### config.mk
export PLATFORM = asap7
export DESIGN_NAME = llr_phase_ctrl
export DESIGN_NICKNAME = d
export VERILOG_FILES = /design/src/rtl/llr_phase_ctrl_pkg.sv /design/src/rtl/sym_window_cnt.sv /design/src/rtl/llr_phase_ctrl.sv
export SDC_FILE = /design/constraint.sdc
export NUM_CORES = 1
export LEC_CHECK = 0
export BUFFER_PORTS_ARGS = -buffer_cell BUFx2_ASAP7_75t_R
export CAP_MARGIN = 20
export CORE_ASPECT_RATIO = 1.1
export CORE_UTILIZATION = 45
export CORNER = TC
export DETAILED_ROUTE_END_ITERATION = 10
export PLACE_DENSITY = 0.76
export SLEW_MARGIN = 5
export SYNTH_ARGS = -nofsm -noshare
export SYNTH_HDL_FRONTEND = slang
export SYNTH_HIERARCHICAL = 1
export SYNTH_MINIMUM_KEEP_SIZE = 0
export SYNTH_SLANG_ARGS = --single-unit
### constraint.sdc
# times in ps, capacitances in fF
create_clock -name i_clk -period 540 [get_ports i_clk]
set_input_delay 27 -clock i_clk [delete_from_list [all_inputs] [get_ports i_clk]]
set_output_delay 27 -clock i_clk [all_outputs]
set_load 2 [all_outputs]
### src/rtl/llr_phase_ctrl_pkg.sv
// Shared encodings for the llr_former phase-ambiguity search controller.
package llr_phase_ctrl_pkg;

  typedef enum logic [1:0] {
    ST_IDLE   = 2'd0,
    ST_SEARCH = 2'd1,
    ST_SHIFT  = 2'd2,
    ST_LOCKED = 2'd3
  } state_e;

  localparam int unsigned PHASE_IDX_WIDTH = 3;

endpackage

### src/rtl/sym_window_cnt.sv
// Symbol window counter: counts enabled symbols and pulses when the terminal value is reached,
// restarting from zero so the next window begins on the following symbol.
module sym_window_cnt #(
  parameter int unsigned Width = 24
) (
  input  logic             clk_i,
  input  logic             rst_i,
  input  logic             clear_i,
  input  logic             count_i,
  input  logic [Width-1:0] term_i,
  output logic             term_o
);

  logic [Width-1:0] cnt_q, cnt_d;
  logic             hit;

  assign hit = count_i && (cnt_q == term_i);

  always_comb begin
    cnt_d = cnt_q;
    if (clear_i) begin
      cnt_d = '0;
    end else if (hit) begin
      cnt_d = '0;
    end else if (count_i) begin
      cnt_d = cnt_q + Width'(1);
    end
  end

  always_ff @(posedge clk_i) begin
    if (rst_i) begin
      cnt_q <= '0;
    end else begin
      cnt_q <= cnt_d;
    end
  end

  assign term_o = hit;

endmodule

### src/rtl/llr_phase_ctrl.sv
// Phase-ambiguity search controller: steps llr_former's phase until the decoder reports frame
// sync, then supervises sync and restarts the search after too many sync-less windows.
module llr_phase_ctrl
  import llr_phase_ctrl_pkg::*;
#(
  parameter int unsigned TIMEOUT_WIDTH = 24,
  parameter int unsigned LOSS_WIDTH    = 4,
  parameter int unsigned SETTLE_CYCLES = 16,
  parameter int unsigned SWEEP_WIDTH   = 8
) (
  input  logic                       i_clk,
  input  logic                       i_reset,
  input  logic                       i_enable,
  input  logic [TIMEOUT_WIDTH-1:0]   i_window,
  input  logic [LOSS_WIDTH-1:0]      i_loss_thr,
  input  logic                       i_valid,
  input  logic                       i_sync,
  input  logic                       i_last_phase_stb,
  output logic                       o_shift_phase_stb,
  output logic                       o_locked,
  output logic [PHASE_IDX_WIDTH-1:0] o_phase_idx,
  output logic [SWEEP_WIDTH-1:0]     o_sweep_cnt,
  output logic [1:0]                 o_state
);

  localparam int unsigned SettleW = $clog2(SETTLE_CYCLES);
  localparam logic [SettleW-1:0] SettleLast = SettleW'(SETTLE_CYCLES - 1);

  state_e                     state_q, state_d;
  logic [TIMEOUT_WIDTH-1:0]   term_q, term_d;
  logic [LOSS_WIDTH-1:0]      thr_q, thr_d;
  logic [LOSS_WIDTH-1:0]      loss_q, loss_d;
  logic [SettleW-1:0]         settle_q, settle_d;
  logic [PHASE_IDX_WIDTH-1:0] phase_q, phase_d;
  logic [SWEEP_WIDTH-1:0]     sweep_q, sweep_d;
  logic                       stb_q, stb_d;
  logic                       locked_q, locked_d;

  logic                       counting;
  logic                       win_clear;
  logic                       win_count;
  logic                       expire;
  logic                       enter_shift;
  logic [LOSS_WIDTH-1:0]      loss_inc;

  assign counting  = (state_q == ST_SEARCH) || (state_q == ST_LOCKED);
  // Sync restarts the window; the counter idles at zero outside SEARCH/LOCKED.
  assign win_clear = !counting || i_sync;
  assign win_count = counting && i_valid;
  assign loss_inc  = (&loss_q) ? loss_q : loss_q + LOSS_WIDTH'(1);

  sym_window_cnt #(
    .Width (TIMEOUT_WIDTH)
  ) u_sym_window_cnt (
    .clk_i   (i_clk),
    .rst_i   (i_reset),
    .clear_i (win_clear),
    .count_i (win_count),
    .term_i  (term_q),
    .term_o  (expire)
  );

  always_comb begin
    state_d     = state_q;
    term_d      = term_q;
    thr_d       = thr_q;
    loss_d      = loss_q;
    settle_d    = settle_q;
    phase_d     = phase_q;
    sweep_d     = sweep_q;
    enter_shift = 1'b0;

    if (!i_enable) begin
      state_d  = ST_IDLE;
      loss_d   = '0;
      settle_d = '0;
    end else begin
      unique case (state_q)
        ST_IDLE: begin
          state_d  = ST_SEARCH;
          term_d   = (i_window == '0) ? '0 : i_window - TIMEOUT_WIDTH'(1);
          thr_d    = (i_loss_thr == '0) ? LOSS_WIDTH'(1) : i_loss_thr;
          loss_d   = '0;
          settle_d = '0;
        end
        ST_SEARCH: begin
          if (i_sync) begin
            state_d = ST_LOCKED;
            loss_d  = '0;
          end else if (expire) begin
            enter_shift = 1'b1;
          end
        end
        ST_SHIFT: begin
          if (settle_q == SettleLast) begin
            state_d  = ST_SEARCH;
            settle_d = '0;
          end else begin
            settle_d = settle_q + SettleW'(1);
          end
        end
        ST_LOCKED: begin
          if (i_sync) begin
            loss_d = '0;
          end else if (expire) begin
            if (loss_inc >= thr_q) begin
              enter_shift = 1'b1;
            end else begin
              loss_d = loss_inc;
            end
          end
        end
        default: state_d = ST_IDLE;
      endcase
    end

    if (enter_shift) begin
      state_d  = ST_SHIFT;
      settle_d = '0;
      loss_d   = '0;
      phase_d  = phase_q + PHASE_IDX_WIDTH'(1);
    end

    // The former's wrap indication overrides a coincident shift increment.
    if (i_last_phase_stb) begin
      phase_d = '0;
      sweep_d = (&sweep_q) ? sweep_q : sweep_q + SWEEP_WIDTH'(1);
    end

    stb_d    = enter_shift;
    locked_d = (state_d == ST_LOCKED);
  end

  always_ff @(posedge i_clk) begin
    if (i_reset) begin
      state_q  <= ST_IDLE;
      term_q   <= '0;
      thr_q    <= '0;
      loss_q   <= '0;
      settle_q <= '0;
      phase_q  <= '0;
      sweep_q  <= '0;
      stb_q    <= 1'b0;
      locked_q <= 1'b0;
    end else begin
      state_q  <= state_d;
      term_q   <= term_d;
      thr_q    <= thr_d;
      loss_q   <= loss_d;
      settle_q <= settle_d;
      phase_q  <= phase_d;
      sweep_q  <= sweep_d;
      stb_q    <= stb_d;
      locked_q <= locked_d;
    end
  end

  assign o_shift_phase_stb = stb_q;
  assign o_locked          = locked_q;
  assign o_phase_idx       = phase_q;
  assign o_sweep_cnt       = sweep_q;
  assign o_state           = state_q;

endmodule

# After elaboration in Yosys (flattened, before gate mapping)
# Cells that the tools add are included.
# Widths: inputs -> output; s select.
[classes]
bitwise = 2
mux = 22
magnitude_cmp = 1
n_eq_ne = 9
addsub = 6
reduce_logical = 18
[ops]
columns = ["op", "n"]
rows = [
  ["$mux 4", 7],
  ["$add 24x1->24 const B", 1],
  ["$eq 24x24->1", 1],
  ["$logic_not 24->1", 1],
  ["$mux 24", 1],
  ["$sub 24x1->24 const B", 1],
  ["$pmux 4 s3", 1],
  ["$add 4x1->4 const B", 2],
  ["$add 8x1->8 const B", 1],
  ["$mux 2", 4],
  ["$pmux 4 s2", 1],
  ["$reduce_and 4->1", 2],
  ["$reduce_and 8->1", 1],
  ["$eq 2x2->1 const B", 3],
  ["$mux 1", 6],
  ["$ne 3x3->1 const B", 2],
  ["$pmux 2 s3", 1],
  ["$reduce_or 3->1", 2],
  ["$eq 4x4->1 const B", 1],
  ["$ge 4x4->1", 1],
  ["$logic_not 4->1", 1],
  ["$reduce_and 2->1", 2],
  ["$add 3x1->3 const B", 1],
  ["$reduce_bool 3->1", 1],
  ["10 further kinds", 13],
]
[totals]
output_inout_bits = 15
regBits = 75
input_bits = 34
wordCells = 68

# Depth between registers and ports, before layout
# Gate-level depths: netlist (run 1).
[depth]
word_depth = 10
depth_mapped = 15
ltp_nobuf = 11

# Cells and area by module
# Netlist (run 1), hierarchy kept.
[modules_own_cells]
columns = ["mod", "seq_area_each_um2", "n_inst", "cells_each", "area_per_inst_um2"]
rows = [
  ["llr_phase_ctrl", 14.872, 1, 326, 40.853],
  ["sym_window_cnt", 6.998, 1, 150, 20.981],
]

# Worst setup path before layout (run 1)
# Ideal clock, no wire load.
[synth_path]
path_type = "reg2reg"
from = "reg state_q[0], in the netlist o_state[0]"
to = "reg loss_q[3]"
setup_time_ps = 20.1
arrival_ps = 461.1
t_required_ps = 519.9
setup_slack_ps = 58.8
period_less_slack_ps = 481.2
n_path_buf = 4
path_stages_with_launch = 16
cell_sequence = "DFFHQNx1 > BUFx2 > INVx1 > AND2x2 > INVx1 > AO21x1 > OR5x1 > OR5x1 > BUFx3 > BUFx6f > INVx1 > OA211x2 > OA21x2 > BUFx2 > AND3x1 > OA211x2"
[synth_between]
elab_chain_len = 9
elab_cells_between_ends = 19
classes_between = "eq/ne: 5; mux: 7; reduce/logical: 7"
[synth_rtl]
columns = ["item", "line_no", "source"]
rows = [
  ["start, declared", "llr_phase_ctrl.sv:29", "state_e state_q, state_d;"],
  ["start signal, assigned", "llr_phase_ctrl.sv:146", "state_q <= state_d;"],
  ["$eq 2x1->1 / $eq 2x2->1 (equally long branches)", "llr_phase_ctrl.sv:46", "assign counting = (state_q == ST_SEARCH) || (state_q == ST_LOCKED);"],
  ["$logic_or 1x1->1 (*)", "llr_phase_ctrl.sv:46", ""],
  ["$logic_and 1x1->1 (*)", "llr_phase_ctrl.sv:49", "assign win_count = counting && i_valid;"],
  ["via win_count", "llr_phase_ctrl.sv:41", "logic win_count;"],
  ["$logic_and 1x1->1 (*)", "sym_window_cnt.sv:17", "assign hit = count_i && (cnt_q == term_i);"],
  ["via expire", "llr_phase_ctrl.sv:42", "logic expire;"],
  ["$mux 1, on equally long branches", "llr_phase_ctrl.sv:105, llr_phase_ctrl.sv:90", ""],
  ["$mux 1, on equally long branches", "llr_phase_ctrl.sv:103, llr_phase_ctrl.sv:87", ""],
  ["$pmux 1 s2", "llr_phase_ctrl.sv:78", "unique case (state_q)"],
  ["$mux 1", "llr_phase_ctrl.sv:73", "if (!i_enable) begin"],
  ["$reduce_or 3->1 (no line)", "-", ""],
  ["end signal, assigned", "llr_phase_ctrl.sv:149", "loss_q <= loss_d;"],
  ["end, declared", "llr_phase_ctrl.sv:32", "logic [LOSS_WIDTH-1:0] loss_q, loss_d;"],
]
# The timed path passes the listed nets; every way through them passes the cells marked *.
# A chain may end at the register's enable or synchronous reset.

# Final worst setup path (run 1)
# Ends and elaborated chain as after synthesis.

==> impl_metrics.yaml, run 1 <==
logic_synthesis:
  synth_comb_area_leader: "simple AND/OR/NAND/NOR gates"
  yosysTopAreaCell: "DFFHQNx1"
  synthXorXnorAreaFrac_pct: 8.04
  yosys.cell_types.count: 34
  synthAdderAreaFrac_pct: 0
  synthCells: 476
  yosysWarningCount: 33
  synth_seq_cells: 75
  synth.top_cell.area_share_pct: 35.4
  ys.flop_type: "DFFHQNx1"
  async_flop_share_pct: 0
  yosys.area_share.simple_pct: 26.4
  netlist_area_um2: 61.8
  syn_area_per_cell_um2: 0.130
  synthTopCellsByArea: "DFFHQNx1, XOR2x2, OAI21x1"
  synth_nets: 510
  synth_compound_area_share_pct: 22.3
  synth-seq-area-share_pct: 35.4
power:
  ir_worst_vdd_uv: 2190
  p_leak_nw: 61.0
  p_per_area_nw_per_um2: 4870
min_path:
  min_path_type: "in2reg"
  min_from: "i_window[9]"
die:
  ios: 49
  die-area_um2: 188
  rows: 45
  die_h_um: 14.3
  initial_core_util_pct: 45.7
  dieWidth_um: 13.2
  coreArea_um2: 135
timing:
  timing.final.crit_share_pct: 76.9
  slew_violations: 0
  setup_viol: 0
  fmax_mhz: 2410
  tns_ps: 0
  hold_viol: 0
  skew_ps: 4.23
  rsz0062_at_grt: "no"
  worst_slew_pin_slew_ps: 166
  period_minus_slack_ps: 415
  slew_headroom_pct: 48.3
critical_path:
  cpMaxStageDelayCell: "DFFHQNx1"
  crit_path_start: "o_state[0]$_SDFF_PP0_"
  cp_top_family: "simple AND/OR/NAND/NOR gates"
  slowest_delay_ps: 56
  cp.required_ps: 592
  crit_path_max_fanout: 8
  path_buf_inv: 3
  path_cells: "INVx1, AND2x2, INVx1, AO21x1, OR5x1, OR5x1, INVx1, OA211x2, OA21x2, AND3x1, OA211x2"
  crit_top_cell: "INVx1"
  path_class: "reg2reg"
  reg2reg_from: "o_state[0]$_SDFF_PP0_"
  endpoint_kind: "register"
  cp.arrival_ps: 468
  start_kind: "register"
finish:
  num-fill-cells: 652
  n_antenna_cell: 0
  syn_to_final_growth_pct: 11.4
  fin_nets: 563
  final_cells: 624
  layout-drive-gt1-share_pct: 36.5
clock_tree:
  clk_latency_ps: 64
  cts_tree: "done"
  clk_pin_slew_worst_paths_ps: 24
  cts_resized: 0
  clk_root_buffer_cell: "BUFx4"
  hold_buffers: 13
  numCtsBuffers: 9
  post-cts-setup-buffers: 0
  cts_buffer_depth: 2
  htreeDepth: 3
  cts_sinks: 75
flow_run:
  max_cap_violations: 0
routing:
  dr.pass1.iters: 4
  wl_per_cell_um: 1.88
  routed_wl_mm: 1.17
  detail_route.iter0.violations: 60
  vias: 4504
  antenna_left: 0
  via_per_inst: 7.22
  drc: 0
placed_design:
  place_congestion: 0.591
  port_buffers: 48
  placed_cells: 595
  post-dp-hpwl_um: 884
outcome:
  status: "finished, final reports clean"
global_routing:
  grt_usage_pct: 7.71
  grt_pass1_vias: 4348
  grt_pass1_wl_mm: 1.92
  grt_overflow: 0
  grt_max_degree: 25
## cells in the mapped netlist (all sizes together), types with 16 or more instances
cell and n:
BUF 24, OAI21 28, NAND2 21, NOR2 18, AO21 24, AND3 23, OR3 30, AND2 16
OR2 18, OA211 18, DFFHQN 75, OR4 21, INV 59, XOR2 21
## state kept, by name, indices dropped and copies added (netlist names)
signal / count
term_q: 24
u_sym_window_cnt/cnt_q: 24
o_sweep_cnt: 8
loss_q: 4
settle_q: 4
thr_q: 4
o_phase_idx: 3
o_state: 2
o_locked: 1
o_shift_phase_stb: 1
## through the flow
| stage | power, mW | instance area (µm²) | utilization [%] | hold WS, ps | setup WS [ps] |
|---|---|---|---|---|---|
| 5_1_grt | 0.344 | 68.9 | 51.0 | 0.278 | 111 |
| 3_3_place_gp | 0.225 | 66.1 | 48.9 | 65.5 | 96.7 |
| 4_1_cts | 0.337 | 68.9 | 51.0 | 2.07 | 125 |
| 3_5_place_dp | 0.225 | 66.1 | 48.9 | 65.7 | 91.5 |
| 2_1_floorplan | 0.215 | 61.8 | - | 39.3 | 58.8 |
| 6_report | 0.336 | 68.9 | 51.0 | 5.73 | 125 |
## where the power goes
group	switching [mW]	internal, mW	total, mW
combinational	0.0243	0.0236	0.0480
clock	0.0580	0.0575	0.115
sequential	0.00320	0.169	0.172
## tightest hold or removal path, cell delays in order
cell     delay (ps)
BUFx2            17
NAND2x1          12
AO21x1           20
AOI21x1           9
## final timing paths
kind / endpoint / slack (ps) / cells past startpoint
setup reg to reg: loss_q[3]$_SDFFE_PP0P_ / 125 / 11
hold / removal: term_q[9]$_SDFFE_PP0P_ / 6 / 4
hold reg to reg: term_q[10]$_SDFFE_PP0P_ / 68 / 2
setup / recovery: loss_q[3]$_SDFFE_PP0P_ / 125 / 11
## per-layer routing
metal | wire [µm] | vias to the layer above | share of wire (%) | global-route usage (%)
M1 | - | 1775 | - | -
M4 | 89 | 62 | 7.6 | 2.07
M7 | 0 | - | 0 | 0
M5 | 63 | 2 | 5.4 | 4.00
M6 | 0 | 0 | 0 | 0
M2 | 441 | 2390 | 38 | 16.1
M3 | 578 | 275 | 49 | 15.5
## final cells by class
type | instances | area (µm²) | share of cell area [%]
clock buffers | 13 | 1.62 | 2.35
clock inverters | 3 | 0.219 | 0.317
inverters | 59 | 2.58 | 3.75
multi-input cells | 318 | 35.1 | 50.9
flip-flops and latches | 75 | 21.9 | 31.7
well taps | 90 | 2.62 | 3.81
repair buffers | 66 | 4.88 | 7.09
## placed cells by master, fill, tap and decap left out, types with 17 or more instances in the layout
master	Yosys	routed
DFFHQNx1	75	75
OAI21x1	28	28
NAND2x1	21	21
NOR2x1	17	17
BUFx2	15	63
OR2x2	18	18
XOR2x2	21	21
OA211x2	18	18
OR3x1	30	30
OR4x1	21	21
AO21x1	24	24
INVx1	59	59
## logic make-up after synthesis
family / count (synthesis)
DFF: 75
buffers and inverters: 83
xor gates and xnor gates: 31
AOI/OAI and AO/OA: 119
and+or+nand+nor: 168
No activity file was read; power rests on OpenSTA's default activity.
==> inputs of run 2 (changes only) <==
==> constraint.sdc (replaced) <==
# times in ps, capacitances in fF
create_clock -name i_clk -period 420 [get_ports i_clk]
set_input_delay 21 -clock i_clk [delete_from_list [all_inputs] [get_ports i_clk]]
set_output_delay 21 -clock i_clk [all_outputs]
set_load 2 [all_outputs]
==> run 2 against run 1 <==
Effect of this change:
- register-to-register slack got worse by 98 ps
- core utilization increased by 1.2 points
- sequential power rose by 29%
- non-clock buffer count up 12
- critical path depth decreased by 2
- via count fell by 1.0%
- setup slack lost 98 ps
- combinational power increased by 34%
- clock-buffer cell count increased by 1
- clock skew up 0.40 ps
- maximum frequency up 5.6%
==> impl_metrics.yaml, run 2 (synthesis gave the netlist of run 1 again) <==
placed_design:
  post-dp-hpwl_um: 890
  place_ws_ps: 30.6
  place_congestion: 0.594
  placed_cells: 598
  port_buffers: 48
clock_tree:
  cts_resized: 0
  clk_root_buffer_cell: "BUFx4"
  clk_pin_slew_worst_paths_ps: 24
  cts_sinks: 75
  clk_latency_ps: 64
  htreeDepth: 3
  cts_buffer_depth: 2
  cts_tree: "done"
  numCtsBuffers: 9
critical_path:
  crit_path_max_fanout: 7
  path_class: "reg2reg"
  cp.arrival_ps: 445
  reg2reg_from: "u_sym_window_cnt/cnt_q[5]$_SDFFE_PP0P_"
  crit_path_start: "u_sym_window_cnt/cnt_q[5]$_SDFFE_PP0P_"
  slowest_delay_ps: 70
  cp.required_ps: 471
  r2r_end: "loss_q[3]$_SDFFE_PP0P_"
  cp_top_family: "simple AND/OR/NAND/NOR gates"
  endpoint_kind: "register"
  start_kind: "register"
  endpoint: "loss_q[3]$_SDFFE_PP0P_"
  path_buf_inv: 1
  worst-path-stages: 9
  path_cells: "XNOR2x2, OR4x1, OR5x1, OR5x1, INVx3, OA211x2, OA21x2, AND3x1, OA211x2"
  rr_worst_depth: 9
  r2r_slack_ps: 27
  cpMaxStageDelayCell: "DFFHQNx1"
routing:
  antenna_left: 0
  routed_wl_mm: 1.19
  dr.pass1.iters: 4
  vias: 4458
  drc: 0
  detail_route.iter0.violations: 110
  via_per_inst: 7.02
  wl_per_cell_um: 1.87
power:
  p_leak_nw: 63.7
  swShare_pct: 23.8
  p_per_area_nw_per_um2: 6600
  pwr-share-seq_pct: 47.6
  p_clk_share_pct: 38.6
  switchingPower_mw: 0.111
  p_int_mw: 0.355
  p_comb_share_pct: 13.8
  ir_worst_vdd_uv: 2510
  total_power_mw: 0.466
outcome:
  status: "finished, final reports clean"
timing:
  worst_slew_pin_slew_ps: 168
  slew_headroom_pct: 47.6
  setup_viol: 0
  hold_viol: 0
  timing.final.crit_share_pct: 93.6
  fmax_mhz: 2540
  slew_violations: 0
  period_minus_slack_ps: 393
  rsz0062_at_grt: "no"
  tns_ps: 0
  whs_ps: 1.33
  skew_ps: 4.64
  finalWorstSetupSlack_ps: 26.7
finish:
  final_cells: 635
  num-fill-cells: 657
  layout_commonest_cell: "DFFHQNx1"
  layout_common_cells: "DFFHQNx1, BUFx2, INVx1, OR3x1, OAI21x1"
  layout-drive-gt1-share_pct: 38.3
  n_antenna_cell: 0
  fin_nets: 575
  syn_to_final_growth_pct: 14.1
die:
  die_h_um: 14.3
  initial_core_util_pct: 45.7
  dieWidth_um: 13.2
  ios: 49
  coreArea_um2: 135
  rows: 45
  die-area_um2: 188
global_routing:
  grt_max_degree: 25
  grt_pass1_wl_mm: 1.95
  grt_pass1_vias: 4363
  grt_usage_pct: 7.79
  grt_overflow: 0
min_path:
  min_path_type: "in2reg"
flow_run:
  max_cap_violations: 0
## run 2: cell count changes in the layout (fill, tap and decap cells not counted), sizes merged
cell / change
BUF: +13
INV: -2
## run 2: worst register-to-register path, stage by stage (launching register included)
cell,delay (ps)
DFFHQNx1,70
XNOR2x2,42
OR4x1,38
OR5x1,47
OR5x1,54
INVx3,13
OA211x2,29
OA21x2,35
AND3x1,28
OA211x2,26
## run 2: final cells by class
class	count	area [µm²]	share of cell area (%)
Inverter	59	2.71	3.85
Clock buffer	14	2.23	3.16
Clock inverter	1	0.0729	0.103
Tap cell	90	2.62	3.72
Multi-Input combinational cell	318	35.2	49.8
Timing Repair Buffer	78	5.86	8.31
Sequential cell	75	21.9	31.0
## run 2: what timing repair did
item                                   CTS  global route
setup buffers                            0             0
endpoints found under the hold margin   17             0
hold buffers                            22             0
## run 2: power groups by stage
stage,sequential [mW],combinational [mW],clock [mW]
after detailed placement,0.231,0.0602,0
after CTS,0.222,0.0638,0.181
after global placement,0.230,0.0595,0
final,0.222,0.0641,0.180
after global routing,0.222,0.0669,0.187
after floorplan,0.230,0.0474,0
## run 2: per-layer routing
metal | track usage (%) | up-vias | routed length (µm)
M7 | 0 | - | 0
M6 | 0 | 0 | 0
M5 | 3.50 | 0 | 51
M4 | 1.82 | 43 | 92
M3 | 16.2 | 235 | 613
M2 | 16.3 | 2382 | 427
M1 | - | 1798 | -
## run 2: worst min-delay path by stage
stage                                          to          from  slack, ps  depth (start not counted)
final                     term_q[11]$_SDFFE_PP0P_  i_window[10]          1                          4
after global routing      term_q[11]$_SDFFE_PP0P_  i_window[10]        0.6                          4
after CTS                 term_q[11]$_SDFFE_PP0P_  i_window[10]      0.003                          4
after detailed placement   term_q[0]$_SDFFE_PP0P_   i_window[0]         60                          3
after global placement     term_q[0]$_SDFFE_PP0P_   i_window[0]         59                          3
after floorplan            term_q[0]$_SDFFE_PP0P_   i_window[0]         33                          2
## run 2: stage by stage
stage               cell area (µm²)  util (%)
floorplan                      62.2         -
global placement               66.6      49.3
detailed placement             66.6      49.3
CTS                            70.5      52.2
global route                   70.5      52.2
finish                         70.5      52.2
==> inputs of run 3 (changes only) <==
--- a/config.mk
+++ b/config.mk
@@ -5,7 +5,7 @@
 export SDC_FILE = /design/constraint.sdc
 export NUM_CORES = 1
 export LEC_CHECK = 0
-export BUFFER_PORTS_ARGS = -buffer_cell BUFx2_ASAP7_75t_R
+export BUFFER_PORTS_ARGS = -buffer_cell BUFx3_ASAP7_75t_R
 export CAP_MARGIN = 20
 export CORE_ASPECT_RATIO = 1.1
 export CORE_UTILIZATION = 45
==> run 3 against run 2 <==
Effect of this change:
- via count up 3.1%
- die area did not move
- core utilization increased by 0.96 points
- worst hold slack better by 0.46 ps
- sequential share of layout area decreased by 0.56 points
- sequential cell count unchanged
- clock power decreased by 9%
- sequential power hardly changed
- combinational power grew 5.6%
- final cell count up 1.6%
- non-clock buffer count rose by 9
==> impl_metrics.yaml, run 3 (synthesis gave the netlist of run 1 again) <==
timing:
  rsz0062_at_grt: "no"
  tns_ps: 0
  period_minus_slack_ps: 392
  slew_violations: 0
  fmax_mhz: 2550
  finalWorstSetupSlack_ps: 28.2
  worst_slew_pin_slew_ps: 167
  setup_viol: 0
  hold_viol: 0
  skew_ps: 5.54
  timing.final.crit_share_pct: 93.3
  slew_headroom_pct: 47.9
outcome:
  status: "finished, final reports clean"
clock_tree:
  htreeDepth: 3
  cts_tree: "done"
  post-cts-setup-buffers: 0
  cts_sinks: 75
  cts_resized: 0
  clk_latency_ps: 65
  hold_buffers: 29
  clk_root_buffer_cell: "BUFx4"
  clk_pin_slew_worst_paths_ps: 26
  numCtsBuffers: 9
  cts_buffer_depth: 2
power:
  p_per_area_nw_per_um2: 6290
  ir_worst_vdd_uv: 2760
  p_leak_nw: 65.9
routing:
  routed_wl_mm: 1.19
  dr.pass1.iters: 4
  antenna_left: 0
  drc: 0
  vias: 4594
  detail_route.iter0.violations: 90
  via_per_inst: 7.12
  wl_m3_um: 602
  wl_per_cell_um: 1.84
  dr_wl_m4_um: 87
  wl_m2_um: 453
critical_path:
  start_kind: "register"
  path_cells: "INVx1, XNOR2x2, OR4x1, OR5x1, OR5x1, INVx3, OA211x2, OA21x2, AND3x1, OA211x2"
  cpMaxStageDelayCell: "DFFHQNx1"
  cp.required_ps: 473
  endpoint_kind: "register"
  cp.arrival_ps: 445
  slowest_delay_ps: 57
  crit_path_max_fanout: 7
  path_class: "reg2reg"
  rr_worst_depth: 10
finish:
  layout_commonest_cell: "DFFHQNx1"
  layout-drive-gt1-share_pct: 39.5
  fin_nets: 584
  syn_to_final_growth_pct: 16.2
  num-fill-cells: 639
  layout_common_cells: "DFFHQNx1, INVx1, BUFx3, BUFx2, OR3x1"
  n_antenna_cell: 0
die:
  coreArea_um2: 135
  ios: 49
  rows: 45
  dieWidth_um: 13.2
  die_h_um: 14.3
  die-area_um2: 188
  initial_core_util_pct: 45.7
placed_design:
  post-dp-hpwl_um: 891
  port_buffers: 48
  place_ws_ps: 28.2
  place_congestion: 0.589
global_routing:
  grt_usage_pct: 7.83
  grt_pass1_wl_mm: 1.96
  grt_overflow: 0
  grt_pass1_vias: 4318
  grt_max_degree: 25
min_path:
  min_path_type: "in2reg"
  hold_depth: 3
flow_run:
  max_cap_violations: 0
run 3: metrics by stage:
step / cell area [µm²] / cells / power (mW) / hold WS (ps) / util [%]
detailed placement: 67.3 / 598 / 0.293 / 55.3 / 49.8
global route: 71.8 / 645 / 0.461 / 0.425 / 53.1
CTS: 71.7 / 643 / 0.452 / 0.248 / 53.0
finish: 71.8 / 645 / 0.452 / 1.79 / 53.1
global placement: 67.3 / 598 / 0.292 / 54.8 / 49.8
floorplan: 62.2 / 476 / 0.277 / 33.3 / -
run 3: area by class of cell:
class	count	area, µm²	share of cell area [%]
clock buffers	11	1.56	2.17
clock inverters	5	0.685	0.954
inverters	59	2.71	3.78
multi-input cells	318	35.2	48.9
flip-flops and latches	75	21.9	30.5
well taps	90	2.62	3.65
repair buffers	87	7.22	10.0
run 3: per-layer routing:
layer	GRT usage (%)	share of wire, %	up-vias
M3	16.2	51	247
M7	0	0	-
M6	0	0	0
M1	-	-	1817
M5	2.69	3.7	0
M2	17.0	38	2484
M4	2.02	7.3	46
run 3: worst max-delay path: cells and delay by family, from the launching register on:
family	cells	cell delay [ps]
AOI/OAI and AO/OA	3	89
xor gates and xnor gates	1	37
buffers and inverters	2	30
DFF	1	57
and+or+nand+nor	4	165
run 3: worst paths after layout:
path | startpoint | end | slack (ps)
max | term_q[5]$_SDFFE_PP0P_ | loss_q[3]$_SDFFE_PP0P_ | 28
min | i_reset | o_sweep_cnt[7]$_SDFFE_PP0P_ | 2
max reg2reg | term_q[5]$_SDFFE_PP0P_ | loss_q[3]$_SDFFE_PP0P_ | 28
min reg2reg | term_q[0]$_SDFFE_PP0P_ | term_q[0]$_SDFFE_PP0P_ | 69
run 3: power breakdown:
group	internal (mW)	switching, mW	total (mW)
combinational	0.0352	0.0325	0.0677
clock	0.0790	0.0837	0.163
sequential	0.217	0.00415	0.222
total	0.332	0.120	0.452
